--- config.mk ---
export PLATFORM = asap7
export DESIGN_NAME = mem_interface
export DESIGN_NICKNAME = d
export VERILOG_FILES = /design/src/rtl/mem_interface.sv
export SDC_FILE = /design/constraint.sdc
export NUM_CORES = 1
export LEC_CHECK = 0
export ABC_AREA = 1
export BUFFER_PORTS_ARGS = -buffer_cell BUFx2_ASAP7_75t_R
export CORE_MARGIN = 0.75
export CORE_UTILIZATION = 50
export CORNER = BC
export CTS_CLUSTER_DIAMETER = 20
export DETAILED_ROUTE_END_ITERATION = 12
export PLACE_DENSITY = 0.8
export SYNTH_ARGS = -nofsm -noshare
export SYNTH_HDL_FRONTEND = slang
export SYNTH_SLANG_ARGS = --single-unit
--- constraint.sdc ---
# times in ps, capacitances in fF
create_clock -name clk -period 176 [get_ports clk]
set_clock_uncertainty 15 [all_clocks]
set_input_delay 17.6 -clock clk [delete_from_list [all_inputs] [get_ports clk]]
set_output_delay 17.6 -clock clk [all_outputs]
set_load 2 [all_outputs]
--- src/rtl/mem_interface.sv ---
// -----------------------------------------------------------------------------
// mem_interface
//
// Memory access sequencer sitting between the control unit and the datapath's
// MAR/MDR pair. A one-cycle read or write request accepted in IDLE latches
// the MAR address (and MDR write data), strobes a synchronous RAM for exactly
// one cycle and reports completion with a one-cycle done pulse. On reads the
// returned RAM word is captured into m_data_in and presented to the MDR with
// the mdr_in / md_mux_select strobes.
//
// Parameters
//   REG_SIZE    data/address word width (matches the datapath)
//   ADDR_WIDTH  RAM address bits taken from addr_in[ADDR_WIDTH-1:0]
//   MEM_LAT     RAM read latency in cycles after the mem_re strobe edge (1..15)
//
// Ports
//   clk            in   rising-edge clock for all state
//   reset          in   synchronous reset, active-high
//   rd_req         in   read request, sampled only in IDLE
//   wr_req         in   write request, sampled only in IDLE (read wins a tie)
//   addr_in        in   MAR output
//   wdata_in       in   MDR output (write data)
//   busy           out  high in every non-IDLE state
//   done           out  one-cycle completion pulse
//   addr_err       out  one-cycle out-of-range pulse (address check build only)
//   m_data_in      out  registered read data to the MDR
//   mdr_in         out  MDR load enable, one cycle per completed read
//   md_mux_select  out  MDR input select (1 = memory), mirrors mdr_in
//   mem_addr       out  RAM address, latched at accept
//   mem_wdata      out  RAM write data, latched at write accept
//   mem_re         out  RAM read strobe
//   mem_we         out  RAM write strobe
//   mem_rdata      in   RAM read data
//
// Build option
//   MEM_ADDR_CHECK_EN  when defined, an accepted request whose addr_in has any
//                      bit set above ADDR_WIDTH goes to ERR instead of touching
//                      the RAM and pulses addr_err together with done. When
//                      undefined the upper address bits are ignored, the ERR
//                      state does not exist and addr_err is tied low.
// -----------------------------------------------------------------------------
module mem_interface #(
  parameter int REG_SIZE   = 32,
  parameter int ADDR_WIDTH = 9,
  parameter int MEM_LAT    = 1
) (
  input  logic                  clk,
  input  logic                  reset,
  input  logic                  rd_req,
  input  logic                  wr_req,
  input  logic [REG_SIZE-1:0]   addr_in,
  input  logic [REG_SIZE-1:0]   wdata_in,
  output logic                  busy,
  output logic                  done,
  output logic                  addr_err,
  output logic [REG_SIZE-1:0]   m_data_in,
  output logic                  mdr_in,
  output logic                  md_mux_select,
  output logic [ADDR_WIDTH-1:0] mem_addr,
  output logic [REG_SIZE-1:0]   mem_wdata,
  output logic                  mem_re,
  output logic                  mem_we,
  input  logic [REG_SIZE-1:0]   mem_rdata
);

  // Wait counter counts MEM_LAT-1 down to 0, so it needs clog2(MEM_LAT+1) bits.
  localparam int CNT_W = (MEM_LAT < 1) ? 1 : $clog2(MEM_LAT + 1);
  localparam logic [CNT_W-1:0] CNT_LOAD = CNT_W'(MEM_LAT - 1);

`ifdef MEM_ADDR_CHECK_EN
  typedef enum logic [2:0] {
    IDLE    = 3'd0,
    RD_STB  = 3'd1,
    RD_WAIT = 3'd2,
    RD_DONE = 3'd3,
    WR_STB  = 3'd4,
    WR_DONE = 3'd5,
    ERR     = 3'd6
  } state_t;
`else
  typedef enum logic [2:0] {
    IDLE    = 3'd0,
    RD_STB  = 3'd1,
    RD_WAIT = 3'd2,
    RD_DONE = 3'd3,
    WR_STB  = 3'd4,
    WR_DONE = 3'd5
  } state_t;
`endif

  state_t           state;
  state_t           state_nxt;
  logic [CNT_W-1:0] cnt;

  // A request is taken only while IDLE; anything seen elsewhere is dropped.
  logic accept;
  logic rd_accept;
  logic wait_last;

  // Registered-output next values, all derived from the next state so every
  // strobe lines up with the state it belongs to.
  logic busy_nxt;
  logic done_nxt;
  logic mem_re_nxt;
  logic mem_we_nxt;
  logic mdr_nxt;

`ifdef MEM_ADDR_CHECK_EN
  logic addr_bad;
  logic addr_err_nxt;
  assign addr_bad = |addr_in[REG_SIZE-1:ADDR_WIDTH];
`else
  // Upper MAR bits carry no meaning when the range check is not built.
  logic unused_addr_hi;
  assign unused_addr_hi = ^addr_in[REG_SIZE-1:ADDR_WIDTH];
`endif

  assign accept    = (state == IDLE) && (rd_req || wr_req);
  assign rd_accept = accept && rd_req;
  assign wait_last = (state == RD_WAIT) && (cnt == '0);

  // ---------------------------------------------------------------------------
  // Next-state and output decode
  // ---------------------------------------------------------------------------
  always_comb begin
    // NOTE: every signal written here gets a default first so no path can
    // leave one unassigned and infer a latch.
    state_nxt = state;

    unique case (state)
      IDLE: begin
        if (accept) begin
`ifdef MEM_ADDR_CHECK_EN
          if (addr_bad)    state_nxt = ERR;
          else
`endif
          if (rd_req)      state_nxt = RD_STB;
          else             state_nxt = WR_STB;
        end
      end
      RD_STB:              state_nxt = RD_WAIT;
      RD_WAIT: begin
        if (cnt == '0)     state_nxt = RD_DONE;
      end
      RD_DONE:             state_nxt = IDLE;
      WR_STB:              state_nxt = WR_DONE;
      WR_DONE:             state_nxt = IDLE;
`ifdef MEM_ADDR_CHECK_EN
      ERR:                 state_nxt = IDLE;
`endif
      default:             state_nxt = IDLE;
    endcase
  end

  always_comb begin
    busy_nxt   = (state_nxt != IDLE);
    mem_re_nxt = (state_nxt == RD_STB);
    mem_we_nxt = (state_nxt == WR_STB);
    mdr_nxt    = (state_nxt == RD_DONE);
    done_nxt   = (state_nxt == RD_DONE) || (state_nxt == WR_DONE);
`ifdef MEM_ADDR_CHECK_EN
    addr_err_nxt = (state_nxt == ERR);
    if (state_nxt == ERR) done_nxt = 1'b1;
`endif
  end

  // ---------------------------------------------------------------------------
  // State, counter and registered outputs
  // ---------------------------------------------------------------------------
  always_ff @(posedge clk) begin
    // NOTE: sequential state uses non-blocking assignments so every register
    // samples pre-edge values regardless of statement order.
    if (reset) begin
      state         <= IDLE;
      cnt           <= '0;
      busy          <= 1'b0;
      done          <= 1'b0;
      mem_re        <= 1'b0;
      mem_we        <= 1'b0;
      mdr_in        <= 1'b0;
      md_mux_select <= 1'b0;
      m_data_in     <= '0;
      mem_addr      <= '0;
      mem_wdata     <= '0;
    end else begin
      state         <= state_nxt;
      busy          <= busy_nxt;
      done          <= done_nxt;
      mem_re        <= mem_re_nxt;
      mem_we        <= mem_we_nxt;
      mdr_in        <= mdr_nxt;
      md_mux_select <= mdr_nxt;

      // Loaded only on RD_STB -> RD_WAIT and stops at zero, so it never wraps.
      if (state == RD_STB)
        cnt <= CNT_LOAD;
      else if ((state == RD_WAIT) && (cnt != '0))
        cnt <= cnt - 1'b1;

      // RAM word is valid on the edge that leaves RD_WAIT.
      if (wait_last)
        m_data_in <= mem_rdata;

      // Address and write data are frozen from accept until the next accept;
      // a read that wins a tie leaves the write data untouched.
      if (accept)
        mem_addr <= addr_in[ADDR_WIDTH-1:0];
      if (accept && !rd_accept)
        mem_wdata <= wdata_in;
    end
  end

`ifdef MEM_ADDR_CHECK_EN
  always_ff @(posedge clk) begin
    if (reset) addr_err <= 1'b0;
    else       addr_err <= addr_err_nxt;
  end
`else
  assign addr_err = 1'b0;
`endif

endmodule

==> results of run 1 <==
[state kept, by name, indices dropped and copies added, names as in the netlist, 3 cells and up]
signal	cells
state	3
mem_wdata	32
mem_addr	9
m_data_in	32
[stage by stage]
stage | setup TNS, ps | area, um2 | utilization [%] | power (mW)
finish | -8.19 | 88.1 | 81.5 | 2.19
global route | -51.3 | 88.1 | 81.5 | 2.25
CTS | 0 | 80.4 | 74.5 | 2.11
detailed placement | 0 | 69.0 | 63.8 | 1.55
global placement | 0 | 69.0 | 63.8 | 1.54
floorplan | 0 | 56.0 | - | 1.38
[routing by layer]
layer / GRT usage [%] / vias up
M5: 4.11 / 0
M3: 22.1 / 343
M7: 0 / -
M4: 4.30 / 93
M1: - / 2049
M2: 21.9 / 2650
M6: 0 / 0
[tightest hold or removal path, stage by stage]
cell    delay, ps
BUFx2          12
NOR2x2          7
NOR2x2         10
BUFx6f         17
AND3x1         13
[how the worst max path moves through the flow]
stage | slack (ps) | end | start | cells after the start
after floorplan | 7 | m_data_in[14] | state[0] | 7
after global placement | 11 | m_data_in[8] | state[1] | 6
after detailed placement | 9 | m_data_in[10] | state[1] | 6
after CTS | 3 | mem_wdata[16] | state[0] | 7
after global routing | -5 | m_data_in[18] | state[0] | 7
final | -2 | m_data_in[9] | state[1] | 6
[synth_stat cells, types with 2 or more instances]
| cell | n | share of area (%) |
|---|---|---|
| BUFx3 | 6 | 0.94 |
| INVx1 | 82 | 6.4 |
| NOR2x1 | 4 | 0.63 |
| NOR3x1 | 2 | 0.57 |
| INVx2 | 3 | 0.31 |
| AND2x2 | 3 | 0.47 |
| AOI21x1 | 75 | 16 |
| NOR2x2 | 3 | 0.78 |
| NAND2x2 | 2 | 0.52 |
| OA21x2 | 2 | 0.36 |
| BUFx4f | 2 | 0.42 |
| BUFx2 | 13 | 1.7 |
| NAND3x1 | 33 | 9.5 |
| DFFHQNx1 | 82 | 43 |
| AND3x1 | 3 | 0.47 |
| BUFx6f | 9 | 2.3 |
| OAI21x1 | 73 | 15 |
[final cells by class]
class	count	area [um2]
Clock buffer	13	1.84
Sequential cell	82	23.9
Tap cell	76	2.22
Clock inverter	2	0.146
Tie cell	1	0.0437
Fill cell	395	19.9
Inverter	85	3.76
Timing Repair Buffer	407	31.2
Multi-Input combinational cell	202	25.0
[power groups by stage]
stage / registers [mW] / clock network [mW] / logic, mW
6_report: 0.891 / 0.520 / 0.778
5_1_grt: 0.895 / 0.545 / 0.807
4_1_cts: 0.888 / 0.522 / 0.698
3_5_place_dp: 0.917 / 0 / 0.630
3_3_place_gp: 0.915 / 0 / 0.624
2_1_floorplan: 0.914 / 0 / 0.463
[what timing repair did]
item                       in CTS  in global routing
gates resized for setup         0                 12
hold buffers                  130                 98
hold endpoints to repair       80                 76
setup endpoints to repair       0                  8
[kinds of logic after synthesis]
family / Yosys count / synth area share, %
and+or+nand+nor: 51 / 13.1
AOI/OAI and AO/OA: 151 / 31.4
DFF: 82 / 42.7
buffers and inverters: 117 / 12.8
other: 1 / 0.0781
==> results.md, run 1 <==
* Max_cap viols at 0
* Buf+Inv Stages, Crit Path at 3
* Asr flop ratio synth at 0%
* WL M2 at 473 um
* Startpoint types: flip-flop
* Violated checks: negative setup slack
* FMAX at 5620 MHz
* Worst skew pair latency at 48 ps
* CP Class: flip-flop to flip-flop
* Clock Power Share at 23.8%
* Seq pwr share at 40.7%
* Drt via density at 5.92
* Worst Hold Path EP: mem_we
* Area Overhead vs Synth at 57.4%
* Top sig layer: M5
* Final setup violation count at 7
* RSZ-0062 raised after global routing: yes
* Worst r2r dst: m_data_in[9]
* Initial Utilization at 51.8%
* Worst Path Arrival at 201 ps
* Synthesized area at 56.0 um2
* Minimum clock period at 178 ps
* Internal power at 1.46 mW
* Sw Share at 33.4%
* CP Data Required Time at 199 ps
* Die width at 12.1 um
* Final setup margin at -2.00 ps
* Slew margin rel. at 76.5%
* Routability Congestion at 0.541
* Flop-to-flop setup slack at -2 ps
* Wirelength per Cell at 1.74 um
* DRT antenna net count at 0
* DR iter-0 viols at 58
* Worst min path class: input pin to flip-flop
* Ys flop type: DFFHQNx1
* Max-slew violations at 0
* M3 wire length at 827 um
* Outcome: finished with violations
* Crit path max-delay family: buffers and inverters
* Gr ovfl total at 0
* Vias in the first global route at 4719
* Hold Path Origin: wr_req
* Clock sinks at 82
* Non-Filler Instances at 868
* Root buf cell: BUFx2
* #FFs+latches synth at 82
* WL M4 at 150 um
* Unique cell type count in the Yosys netlist at 22
* Global-route wire length before repair at 2100 um
* WHS Path Cells at 5
* # port buffers at 155
* Most common cell after layout, fill and taps aside: BUFx2
* Mean area per synthesized cell at 0.139 um2
* Fraction of layout cells with a size suffix above 1 at 55.1%
* Antenna fix cells at 0
* I/O pin count at 180
* Crit end category: flip-flop
* Fin crit share at 101%
* Clock input transition at the sequential cells of the worst setup and hold paths at 29 ps
* Setup bufs post-CTS at 0
* Most frequent cells in the layout: BUFx2, INVx1, DFFHQNx1
* Die area at 146 um2
* DPL Wire Length at 804 um
* Die height at 12.1 um
* Core ar. at 108 um2
* Final hold slack at 1.34 ps
* Final nets at 888
* Row count at 38
* Static Leak at 51.6 nW
* Cell count after placement at 626
* Largest net degree at the start of global routing at 37
* Crit Path Max Fanout at 21
* Comb pwr share at 35.5%
* Num CTS Buffers at 9
* Hold Fails Final Rpt at 0
* Max clock buf depth at 2
* CTS tree: done
* Net Switching at 0.730 mW
* First drt pass iteration count at 4
* Syn Nets at 502
* Tot GR Track Use at 10.7%
* Pre-CTS setup slack at 8.95 ps
* DRC viols at 0
* Power Dens Cells at 24800 nW/um2
* Maximum VDD drop at 14.9 mV
* Max stage delay on crit path at 50 ps
* Cells after Synth at 402
* CP max stage cell: DFFHQNx1
* Slew @ Worst Pin at 75.2 ps
* FF-to-FF path depth at 6
* Ys Warns at 1
* Critical R2R Launch: state[1]
* Seq/Total Area, Yosys at 42.7%
* Total vias in the final route at 5135
* Worst-path cell chain: INVx2, AND2x2, NAND2x2, BUFx10, BUFx6f, AOI21x1
* Total wire length at 1510 um
* H-tree lvl count at 3
Note: power is estimated with default switching activity, not from simulation.
==> run 2: changes to the inputs <==
--- a/config.mk
+++ b/config.mk
@@ -14,3 +14,3 @@
 export DETAILED_ROUTE_END_ITERATION = 12
-export PLACE_DENSITY = 0.8
+export PLACE_DENSITY = 0.89
 export SYNTH_ARGS = -nofsm -noshare
==> constraint.sdc (replaced) <==
# times in ps, capacitances in fF
create_clock -name clk -period 176 [get_ports clk]
set_clock_uncertainty 15 [all_clocks]
set_input_delay 0 -clock clk [delete_from_list [all_inputs] [get_ports clk]]
set_output_delay 0 -clock clk [all_outputs]
set_load 2 [all_outputs]
==> run 2 against run 1 <==
Against the previous run:
- critical path type unchanged
- first-iteration DRC count is 120% higher
- sequential power is 0.9% higher
- clock-buffer cell count stayed put
- final cell count is 8.5% higher
- largest power group unchanged
- register-to-register slack worse by 5 ps
- hold slack worse by 26 ps
- clock power is 31% higher
- combinational power is 6.7% higher
- maximum frequency is 2.7% lower
- the run ends with negative hold slack, negative setup slack unresolved
==> results.md, run 2 (same netlist as run 1, synthesis figures left out) <==
* Fin crit share at 104% (was 101%)
* Max_cap viols at 0 (unchanged)
* Placed inst area at 68.8 um2 (was 69.0 um2)
* End of the critical path: m_data_in[0] (was m_data_in[9])
* Slew @ Worst Pin at 119 ps (was 75.2 ps)
* Die height at 12.1 um (unchanged)
* Final hold slack at -24.7 ps (was 1.34 ps)
* Maximum VDD drop at 18.9 mV (was 14.9 mV)
* Num CTS Buffers at 9 (unchanged)
* Global-route wire length before repair at 2180 um (was 2100 um)
* Static Leak at 55.5 nW (was 51.6 nW)
* Antenna fix cells at 0 (unchanged)
* Max-slew violations at 0 (unchanged)
* Startpoint types: flip-flop (unchanged)
* Minimum clock period at 183 ps (was 178 ps)
* H-tree lvl count at 3 (unchanged)
* Hold Path Origin: wdata_in[20] (was wr_req)
* DRC viols at 0 (unchanged)
* Initial Utilization at 51.8% (unchanged)
* CP Class: flip-flop to flip-flop (unchanged)
* Max clock buf depth at 2 (unchanged)
* Top Registers: m_data_in (32), mem_wdata (32), mem_addr (9) (unchanged)
* Fraction of layout cells with a size suffix above 1 at 58.8% (was 55.1%)
* Crit end category: flip-flop (unchanged)
* Root buf cell: BUFx2 (unchanged)
* Gr ovfl total at 0 (unchanged)
* Wirelength per Cell at 2.13 um (was 1.74 um)
* First drt pass iteration count at 4 (unchanged)
* Worst r2r dst: m_data_in[0] (was m_data_in[9])
* Overall power at 2.41 mW (was 2.19 mW)
* CTS tree: done (unchanged)
* Vias in the first global route at 4827 (was 4719)
* FMAX at 5470 MHz (was 5620 MHz)
* Row count at 38 (unchanged)
* Die area at 146 um2 (unchanged)
* Crit Path Max Fanout at 6 (was 21)
* Most frequent cells in the layout: BUFx2, INVx1, DFFHQNx1 (unchanged)
* Register area at 23.9 um2 (about the same)
* DR iter-0 viols at 125 (was 58)
* RSZ-0062 raised after global routing: yes (unchanged)
* # port buffers at 155 (unchanged)
* Final nets at 961 (was 888)
* Non-Filler Instances at 942 (was 868)
* Violated checks: negative hold slack, negative setup slack (was negative setup slack)
* Most common cell after layout, fill and taps aside: BUFx2 (unchanged)
* Layout Utilization at 87.1% (was 81.5%)
* Critical R2R Launch: state[1] (unchanged)
* Multi-input logic area at 24.9 um2 (was 25.0 um2)
* FILL cells at 315 (was 395)
* Final setup margin at -6.86 ps (was -2.00 ps)
* I/O pin count at 180 (unchanged)
* Post-Layout Inst Area at 94.1 um2 (was 88.1 um2)
* FF-to-FF path depth at 6 (unchanged)
* Hold Fails Final Rpt at 44 (was 0)
* Clock input transition at the sequential cells of the worst setup and hold paths at 34 ps (was 29 ps)
* Worst skew pair latency at 51 ps (was 48 ps)
* Slew margin rel. at 62.8% (was 76.5%)
* Largest net degree at the start of global routing at 37 (unchanged)
* Pre-CTS setup slack at 4.79 ps (was 8.95 ps)
* CP Data Required Time at 201 ps (was 199 ps)
* Drt via density at 6.23 (was 5.92)
* DPL Wire Length at 838 um (was 804 um)
* Die width at 12.1 um (unchanged)
* Worst Path Arrival at 208 ps (was 201 ps)
* Setup TNS Final at -81.7 ps (was -8.19 ps)
* Total wire length at 2000 um (was 1510 um)
* Tot GR Track Use at 11.2% (was 10.7%)
* Cell count after placement at 625 (was 626)
* Area Overhead vs Synth at 68.0% (was 57.4%)
* Outcome: finished with violations (unchanged)
* Flop-to-flop setup slack at -7 ps (was -2 ps)
* Power Dens Cells at 25600 nW/um2 (was 24800 nW/um2)
* DRT antenna net count at 0 (unchanged)
* Routability Congestion at 0.553 (was 0.541)
* Total vias in the final route at 5868 (was 5135)
* Final setup violation count at 40 (was 7)
* Core ar. at 108 um2 (unchanged)
* Worst min path class: input pin to flip-flop (unchanged)
* Clock sinks at 82 (unchanged)
* Crit path launch: state[1] (unchanged)
==> run 2: cell types whose count changed in the layout (fill, tap and decap cells not counted), moves of 2 or more <==
cell,delta
BUFx2,+61
BUFx24,+2
BUFx12f,-2
BUFx3,+10
BUFx6f,+2
==> run 2: critical path, cell delays in order (launching register included) <==
cell and delay [ps]:
DFFHQNx2 57, INVx2 11, AND2x2 20, NAND2x1 16
BUFx3 25, BUFx3 16, AOI21x1 10
==> run 2: metal layers <==
metal  vias to the layer above  global-route usage (%)  wire length (um)
M7                           -                       0                 0
M6                           0                       0                 0
M5                           2                    4.09                96
M4                         110                    3.70               209
M3                         496                    24.4              1110
M2                        3062                    22.4               585
M1                        2198                       -                 -
==> run 2: area by class of cell <==
class | count | area share [%]
repair buffers | 479 | 38.6
multi-input cells | 203 | 26.5
flip-flops and latches | 82 | 25.4
inverters | 85 | 4.00
clock buffers | 13 | 2.56
well taps | 76 | 2.36
clock inverters | 3 | 0.527
tie cells | 1 | 0.0465
==> run 2: power by group <==
part           total [mW]  internal (mW)  switching [mW]  leakage [nW]
Sequential          0.899          0.839          0.0603          13.4
Combinational       0.830          0.371           0.459          39.6
Clock               0.679          0.387           0.292          2.44
Total                2.41           1.60           0.811          55.5
==> run 2: what timing repair did <==
item / CTS / global route
hold endpoints to repair: 82 / 81
setup buffers: 0 / 9
resized for setup: 0 / 10
endpoints found under the setup margin: 0 / 62
hold buffers: 130 / 158
==> run 2: worst min-delay path by stage <==
stage                         end  slack, ps  cells past startpoint
floorplan           m_data_in[15]        -12                      2
global placement    m_data_in[15]        0.5                      3
detailed placement  m_data_in[31]        0.8                      3
CTS                 mem_wdata[12]        -49                      3
global route        mem_wdata[30]        -27                      5
finish              mem_wdata[20]        -25                      5
